File: src/rtl/mem_io_ctrl_pkg.sv
`default_nettype none
// ============================================================================
// Module : mem_io_ctrl_pkg
// Brief  : Address map constants and read-select decode for mem_io_ctrl.
// Rev    : 1.0 - initial release
// ============================================================================
package mem_io_ctrl_pkg;

  localparam logic [3:0] C_REGION_DMEM_A = 4'h1;
  localparam logic [3:0] C_REGION_DMEM_B = 4'h3;
  localparam logic [3:0] C_REGION_BIOS   = 4'h4;
  localparam logic [3:0] C_REGION_MMIO   = 4'h8;

  localparam logic [27:0] C_MMIO_STATUS = 28'h000_0000;
  localparam logic [27:0] C_MMIO_RX     = 28'h000_0004;
  localparam logic [27:0] C_MMIO_TX     = 28'h000_0008;
  localparam logic [27:0] C_MMIO_CYCLE  = 28'h000_0010;
  localparam logic [27:0] C_MMIO_INSTR  = 28'h000_0014;
  localparam logic [27:0] C_MMIO_CLEAR  = 28'h000_0018;

  typedef enum logic [1:0] {
    SEL_NONE = 2'd0,
    SEL_DMEM = 2'd1,
    SEL_BIOS = 2'd2,
    SEL_MMIO = 2'd3
  } rd_sel_e;

  function automatic rd_sel_e region_sel(input logic [3:0] region);
    case (region)
      C_REGION_DMEM_A, C_REGION_DMEM_B: return SEL_DMEM;
      C_REGION_BIOS:                    return SEL_BIOS;
      C_REGION_MMIO:                    return SEL_MMIO;
      default:                          return SEL_NONE;
    endcase
  endfunction

endpackage
`default_nettype wire

File: src/rtl/mmio_tx_fifo.sv
`default_nettype none
// ============================================================================
// Module : mmio_tx_fifo
// Brief  : Synchronous FIFO for UART TX bytes; head holds the last byte when empty.
// Rev    : 1.0 - initial release
// ============================================================================
module mmio_tx_fifo #(
  parameter int DEPTH = 4,
  parameter int WIDTH = 8
) (
  input  logic             clk,
  input  logic             reset,
  input  logic             push,
  input  logic [WIDTH-1:0] push_data,
  input  logic             pop,
  output logic             full,
  output logic             empty,
  output logic [WIDTH-1:0] head
);

  localparam int            C_AW   = $clog2(DEPTH);
  localparam logic [C_AW:0] C_FULL = (C_AW+1)'(DEPTH);

  logic [WIDTH-1:0] r_mem [DEPTH];
  logic [C_AW-1:0]  r_wr_ptr;
  logic [C_AW-1:0]  r_rd_ptr;
  logic [C_AW:0]    r_count;
  logic [WIDTH-1:0] r_last;
  logic             w_pop;
  logic             w_push;

  assign full   = (r_count == C_FULL);
  assign empty  = (r_count == '0);
  assign w_pop  = pop && !empty;
  // A push into a full FIFO is accepted only when a pop frees the slot this cycle
  assign w_push = push && (!full || w_pop);
  assign head   = empty ? r_last : r_mem[r_rd_ptr];

  always_ff @(posedge clk) begin
    if (w_push) r_mem[r_wr_ptr] <= push_data;
  end

  always_ff @(posedge clk) begin
    if (reset) begin
      r_wr_ptr <= '0;
      r_rd_ptr <= '0;
      r_count  <= '0;
      r_last   <= '0;
    end else begin
      if (w_push) r_wr_ptr <= r_wr_ptr + 1'b1;
      if (w_pop) begin
        r_rd_ptr <= r_rd_ptr + 1'b1;
        r_last   <= r_mem[r_rd_ptr];
      end
      case ({w_push, w_pop})
        2'b10:   r_count <= r_count + 1'b1;
        2'b01:   r_count <= r_count - 1'b1;
        default: r_count <= r_count;
      endcase
    end
  end

endmodule
`default_nettype wire

File: src/rtl/mem_io_ctrl.sv
`default_nettype none
// ============================================================================
// Module : mem_io_ctrl
// Brief  : M-stage address decode, DMEM/BIOS routing, UART and counter MMIO.
// Rev    : 1.0 - initial release
// ============================================================================
module mem_io_ctrl
  import mem_io_ctrl_pkg::*;
#(
  parameter int TX_DEPTH = 4,
  parameter int XLEN     = 32
) (
  input  logic            clk,
  input  logic            reset,
  input  logic [XLEN-1:0] mem_adr,
  input  logic [XLEN-1:0] mem_wdata,
  input  logic [3:0]      wea,
  input  logic            mem_re,
  input  logic            instr_retire,
  output logic [XLEN-1:0] din,
  output logic [13:0]     dmem_addr,
  output logic [XLEN-1:0] dmem_wdata,
  output logic [3:0]      dmem_we,
  input  logic [XLEN-1:0] dmem_dout,
  input  logic [XLEN-1:0] bios_dout,
  output logic [7:0]      tx_data,
  output logic            tx_valid,
  input  logic            tx_ready,
  input  logic [7:0]      rx_data,
  input  logic            rx_valid,
  output logic            rx_ready
);

  logic [3:0]      w_region;
  logic [27:0]     w_off;
  logic            w_access;
  logic            w_store;
  logic            w_load;
  logic            w_mmio;
  logic            w_tx_push;
  logic            w_tx_pop;
  logic            w_clear;
  logic            w_fifo_full;
  logic            w_fifo_empty;
  rd_sel_e         w_sel;
  logic [XLEN-1:0] w_mmio_rdata;

  rd_sel_e         r_sel;
  logic [XLEN-1:0] r_mmio_rdata;
  logic [XLEN-1:0] r_cycle_cnt;
  logic [XLEN-1:0] r_instr_cnt;
  logic            r_tx_ovf;

  assign w_region  = mem_adr[31:28];
  assign w_off     = mem_adr[27:0];
  assign w_access  = |mem_adr;
  assign w_store   = w_access && |wea;
  assign w_load    = w_access && mem_re;
  assign w_mmio    = (w_region == C_REGION_MMIO);
  assign w_tx_push = w_store && w_mmio && (w_off == C_MMIO_TX) && wea[0];
  assign w_clear   = w_store && w_mmio && (w_off == C_MMIO_CLEAR);
  assign w_tx_pop  = tx_valid && tx_ready;
  assign w_sel     = w_load ? region_sel(w_region) : SEL_NONE;

  assign dmem_addr  = mem_adr[15:2];
  assign dmem_wdata = mem_wdata;
  assign dmem_we    = (!reset && region_sel(w_region) == SEL_DMEM && w_access) ? wea : 4'h0;
  assign rx_ready   = !reset && w_load && w_mmio && (w_off == C_MMIO_RX) && rx_valid;
  assign tx_valid   = !w_fifo_empty;

  mmio_tx_fifo #(
    .DEPTH (TX_DEPTH),
    .WIDTH (8)
  ) u_tx_fifo (
    .clk       (clk),
    .reset     (reset),
    .push      (w_tx_push),
    .push_data (mem_wdata[7:0]),
    .pop       (w_tx_pop),
    .full      (w_fifo_full),
    .empty     (w_fifo_empty),
    .head      (tx_data)
  );

  always_comb begin
    w_mmio_rdata = '0;
    case (w_off)
      C_MMIO_STATUS: w_mmio_rdata = {{(XLEN-3){1'b0}}, r_tx_ovf, rx_valid, !w_fifo_full};
      C_MMIO_RX:     if (rx_valid) w_mmio_rdata = {{(XLEN-8){1'b0}}, rx_data};
      C_MMIO_CYCLE:  w_mmio_rdata = r_cycle_cnt;
      C_MMIO_INSTR:  w_mmio_rdata = r_instr_cnt;
      default:       w_mmio_rdata = '0;
    endcase
  end

  always_ff @(posedge clk) begin
    if (reset) begin
      r_sel        <= SEL_NONE;
      r_mmio_rdata <= '0;
      r_cycle_cnt  <= '0;
      r_instr_cnt  <= '0;
      r_tx_ovf     <= 1'b0;
    end else begin
      r_sel <= w_sel;
      if (w_load && w_mmio) r_mmio_rdata <= w_mmio_rdata;
      // Clear wins over a coincident increment
      r_cycle_cnt <= w_clear ? '0 : r_cycle_cnt + 1'b1;
      if (w_clear)           r_instr_cnt <= '0;
      else if (instr_retire) r_instr_cnt <= r_instr_cnt + 1'b1;
      if (w_clear)                                      r_tx_ovf <= 1'b0;
      else if (w_tx_push && w_fifo_full && !w_tx_pop)   r_tx_ovf <= 1'b1;
    end
  end

  // Read data follows the registered select so it lines up with BRAM latency
  always_comb begin
    din = '0;
    case (r_sel)
      SEL_DMEM: din = dmem_dout;
      SEL_BIOS: din = bios_dout;
      SEL_MMIO: din = r_mmio_rdata;
      default:  din = '0;
    endcase
  end

endmodule
`default_nettype wire
File: config.mk
export PLATFORM = ihp-sg13g2
export DESIGN_NAME = mem_io_ctrl
export DESIGN_NICKNAME = d
export VERILOG_FILES = /design/src/rtl/mem_io_ctrl_pkg.sv /design/src/rtl/mmio_tx_fifo.sv /design/src/rtl/mem_io_ctrl.sv
export SDC_FILE = /design/constraint.sdc
export NUM_CORES = 1
export LEC_CHECK = 0
export BUFFER_PORTS_ARGS = -buffer_cell sg13g2_buf_2
export CORE_MARGIN = 35
export CORE_UTILIZATION = 39
export DETAILED_ROUTE_END_ITERATION = 8
export PLACE_DENSITY = 0.6
export SYNTH_ARGS = -nofsm -noshare
export SYNTH_HDL_FRONTEND = slang
export SYNTH_HIERARCHICAL = 1
export SYNTH_SLANG_ARGS = --single-unit
export TNS_END_PERCENT = 10
File: constraint.sdc
create_clock -name clk -period 2.05 [get_ports clk]
set_input_delay 0.3075 -clock clk [delete_from_list [all_inputs] [get_ports clk]]
set_output_delay 0.3075 -clock clk [all_outputs]
set_load 0.01 [all_outputs]
==> impl.org <==
** Setup path
- For the worst flop-to-flop path, the logic depth is 6.
- Nature of the critical path startpoint :: flip-flop
- Data arrives at the worst endpoint at 1.55 ns.
- The worst register-to-register path has a setup slack of about 0.5 ns.
- Kind of end point of the critical path :: output pin
- The critical path in this run is classified as reg -> out.
- STA puts the critical path data required time at about 1.7 ns.
- The worst register-to-register path ends at r_instr_cnt[19].
- Reg2Reg Launch Point :: r_instr_cnt[0]
- Of all nets on the critical path, the largest fanout is 7.

** Power and ir drop
- The analysis attributes to cell leakage a power of roughly 1500 nW.
- In this run the power density over the cells is 365 nW/um2.
- IR Drop Worst-Case VDD :: around 5.2 mV

** Worst hold path
- For hold timing, the worst endpoint is r_sel[0].
- Hold/Removal Path Class :: in -> reg
- Cell depth of the worst hold path :: 2
- Hold path start :: mem_adr[30]

** Finish
- Leaving out fill and tap cells, the most frequent cell in the layout is sg13g2_buf_2.
- Cell area after layout :: 20900 um2
- Layout cell share with drive strength beyond 1 :: 0.188
- In the final design database the tool counted 1539 nets.
- In the layout the commonest cells are sg13g2_buf_2, sg13g2_dfrbpq_1, sg13g2_tiehi.
- Layout filler cell count :: roughly 2.5k
- Multi-input gate area in the final layout :: between 8000 and 9000 um2
- Sequential cell area in the final layout :: 7250 um2
- Measured on the finished design, the core utilization comes to 0.489.
- The number of antenna diodes in the final layout is 0.
- The area growth from synthesis to layout is 21.9%.

** Detailed routing
- In the detailed route, the total length drawn on Metal4 is roughly 1200 um.
- Post-route Metal2 wirelength :: ~20000 um
- Ratio of routed vias to standard cells :: between 6 and 7
- Total vias in the final route :: ~8.7k
- DRC violation count after routing :: 0
- The first detailed-routing pass took 5 iterations.
- Detailed router's first-iteration violation count :: ~530
- Uppermost signal routing layer after detailed routing :: Metal4
- Detailed routing placed a total of between 20000 and 25000 um of wire on Metal3.
- For this block, the routed nets add up to between 40000 and 50000 um of wire.
- Detail Route Antenna Nets :: 0
- After detailed routing, the average wire length per cell comes to 30.7 um.

** STA
- The clock arrives with around 0.0081 ns of skew.
- Worst Slack Setup Final :: 0.191 ns
- In the final timing run, aggregate negative setup slack is 0 ns.
- Subtracting the final worst setup slack from the clock period gives 1.86 ns.
- Transition time at the pin with the least slew margin :: around 0.42 ns
- Relative slew slack :: 0.831
- RSZ-0062 raised after global routing :: no
- Number of hold violations in the final report :: 0
- Hold Slack :: 0.130 ns
- Final period util :: 0.907
- Max Freq :: 538 MHz
- Final-report max-slew violation count :: 0
- The number of max-fanout violations in the final report came to 1.
- Setup violations remaining at the end of the flow were counted as 0.

** Clocking
- CTS saw 148 sinks.
- TritonCTS created just under 50 clock buffers.
- TritonCTS clock tree :: done
- Clock transition time at the flip-flop clock pins of the worst setup and hold paths :: ~0.030 ns
- After clock tree synthesis, the flow added hold-fix buffers numbering 0.
- Clock root buffer master :: sg13g2_buf_8
- For the worst-skew pair, the clock arrives at the later sink with an insertion delay of between 0.3 and 0.4 ns.
- The clock tree synthesis step divided the H-tree into 5 levels.
- In this run the deepest clock path goes through 3 buffers.

** Synthesis
- Warnings, synthesis :: 4
- Averaged over all synthesized cells, the footprint is approximately 16 um2.
- Post-synthesis sequential element count :: about 150
- Number of instances in the synthesized netlist :: 1051
- Of the synthesized area, sequential elements account for 0.422.
- Most used flip-flop cell after synthesis :: sg13g2_dfrbpq_1
- Mapped Area :: between 15000 and 20000 um2
- In this run, distinct cell masters in the synthesized netlist total 37.

** Global route
- The first global-routing pass estimated between 60000 and 70000 um of wire.
- The number of antenna violations at the first check in global routing came to 0.
- Across every metal layer, demand over resource in global routing totals 0.0714.
- Number of global-route vias before repair :: 8789
- The total overflow left after global routing is 0.
- Largest net degree at the start of global routing :: 17

** Place
- Once detailed placement completed, the half-perimeter wirelength came to ~35000 um.
- Count of buffers from port buffering :: 189
- Before CTS, the worst setup slack after placement is between 0.1 and 0.15 ns.
- Instance area after placement :: about 19000 um2
- Global placement routability congestion :: between 0.6 and 0.7

** Run status
- The final reports fail on fanout limit.
- Status :: finished with violations

** Die
- Tapcells :: 0
- Die extent in y :: around 280 um
- Cell row count :: 54
- Placeable core area :: ~43000 um2
- The die is approximately 280 um wide.
- The initial utilization of the core area, before any placement, comes to 0.401.
- During I/O placement, the number of pins put on the boundary was roughly 240.
- The die covers approximately 78000 um2.

** Flow run
- Number of max-cap violations :: 0
## area by class of cell
type                    instances  share of cell area
clock buffers                  49              0.0718
clock inverters                12             0.00312
inverters                      51              0.0133
multi-input cells             684               0.390
flip-flops and latches        148               0.346
tie cells                     148              0.0513
repair buffers                311               0.125
## stage by stage
step | total power, mW | std cells
after floorplan | 4.17 | 1197
after global placement | 4.30 | 1342
after detailed placement | 4.31 | 1342
final | 7.65 | 1403
after global routing | 7.87 | 1403
after CTS | 7.69 | 1403
## worst max-delay path, stage by stage, from the launching register on
cell and delay [ns]:
sg13g2_dfrbpq_1 0.24, sg13g2_nor3_1 0.19, sg13g2_buf_1 0.22, sg13g2_buf_1 0.23
sg13g2_mux2_1 0.21, sg13g2_buf_2 0.10
## power breakdown
group,switching (mW),internal [mW],total [mW]
clock,1.05,2.33,3.38
sequential,0.0127,3.94,3.95
combinational,0.180,0.148,0.328
total,1.24,6.41,7.65
## what timing repair did
| item | in CTS | in global routing |
|---|---|---|
| setup buffers | 0 | 0 |
| endpoints found under the setup margin | 0 | 8 |
| gates resized for setup | 0 | 1 |
## cells by family after synthesis
| group | after synthesis | share of synthesized area |
|---|---|---|
| flip-flops | 148 | 0.422 |
| AND/OR/NAND/NOR | 360 | 0.223 |
| buffers and inverters | 217 | 0.102 |
| multiplexers | 83 | 0.0993 |
| AO/OA/AOI/OAI | 209 | 0.126 |
| XOR/XNOR | 32 | 0.0270 |
| other | 2 | 0.000845 |
## Yosys cell counts (2+ instances only)
master           count  share of area
sg13g2_and4_1       17          0.014
sg13g2_buf_8         8          0.011
sg13g2_and3_1       10         0.0074
sg13g2_mux4_1       10          0.022
sg13g2_nor4_2        7         0.0089
sg13g2_buf_2        25          0.013
sg13g2_nor2_1       12         0.0051
sg13g2_nand2_1      35          0.015
sg13g2_tiehi         2        0.00084
sg13g2_xnor2_1      16          0.014
sg13g2_nand3b_1     30          0.022
sg13g2_nor2b_1       9         0.0048
sg13g2_or2_1         6         0.0032
sg13g2_or3_1        28          0.021
sg13g2_a221oi_1     37          0.031
sg13g2_or4_1         7         0.0059
sg13g2_nor3_2        2         0.0019
sg13g2_mux2_1       73          0.077
sg13g2_inv_1        51          0.016
sg13g2_a21oi_1      93          0.049
sg13g2_nor3_1       37          0.020
sg13g2_buf_4        14          0.012
sg13g2_a22oi_1      32          0.020
sg13g2_buf_1       119          0.050
sg13g2_nand3_1      53          0.028
sg13g2_nor2_2        3         0.0019
sg13g2_o21ai_1      45          0.024
sg13g2_nor4_1       44          0.028
sg13g2_xor2_1       16          0.014
sg13g2_a21o_1        2         0.0015
sg13g2_nand2b_1      6         0.0032
sg13g2_nand4_1      32          0.020
sg13g2_and2_1       18         0.0095
sg13g2_dfrbpq_1    148           0.42
sg13g2_or3_2         2         0.0017
## worst max path at each step
stage                             to  slack (ns)            startpoint  depth (start not counted)
2_1_floorplan  u_tx_fifo/r_mem[2][0]        0.11            mem_adr[7]                         11
3_3_place_gp   u_tx_fifo/r_mem[3][1]        0.15            mem_adr[7]                          9
3_5_place_dp   u_tx_fifo/r_mem[3][4]        0.11            mem_adr[7]                          9
4_1_cts                      din[24]        0.10              r_sel[0]                          6
5_1_grt                      din[24]        0.05              r_sel[0]                          6
6_report                  tx_data[7]        0.19  u_tx_fifo/r_count[2]                          5
## metal layers
| metal | GRT usage | vias to the layer above |
|---|---|---|
| Metal5 | 0 | - |
| Metal1 | - | 4469 |
| Metal4 | 0.00110 | 0 |
| Metal2 | 0.162 | 4005 |
| Metal3 | 0.126 | 182 |
## state kept, by name, summed over array words and instances (netlist names), 2 cells and up, named ones only
name,flops
r_sel,2
u_tx_fifo/r_last,8
u_tx_fifo/r_rd_ptr,2
r_instr_cnt,32
r_mmio_rdata,32
u_tx_fifo/r_mem,32
r_cycle_cnt,32
u_tx_fifo/r_count,3
u_tx_fifo/r_wr_ptr,2
(Power assumes the default switching activity.)
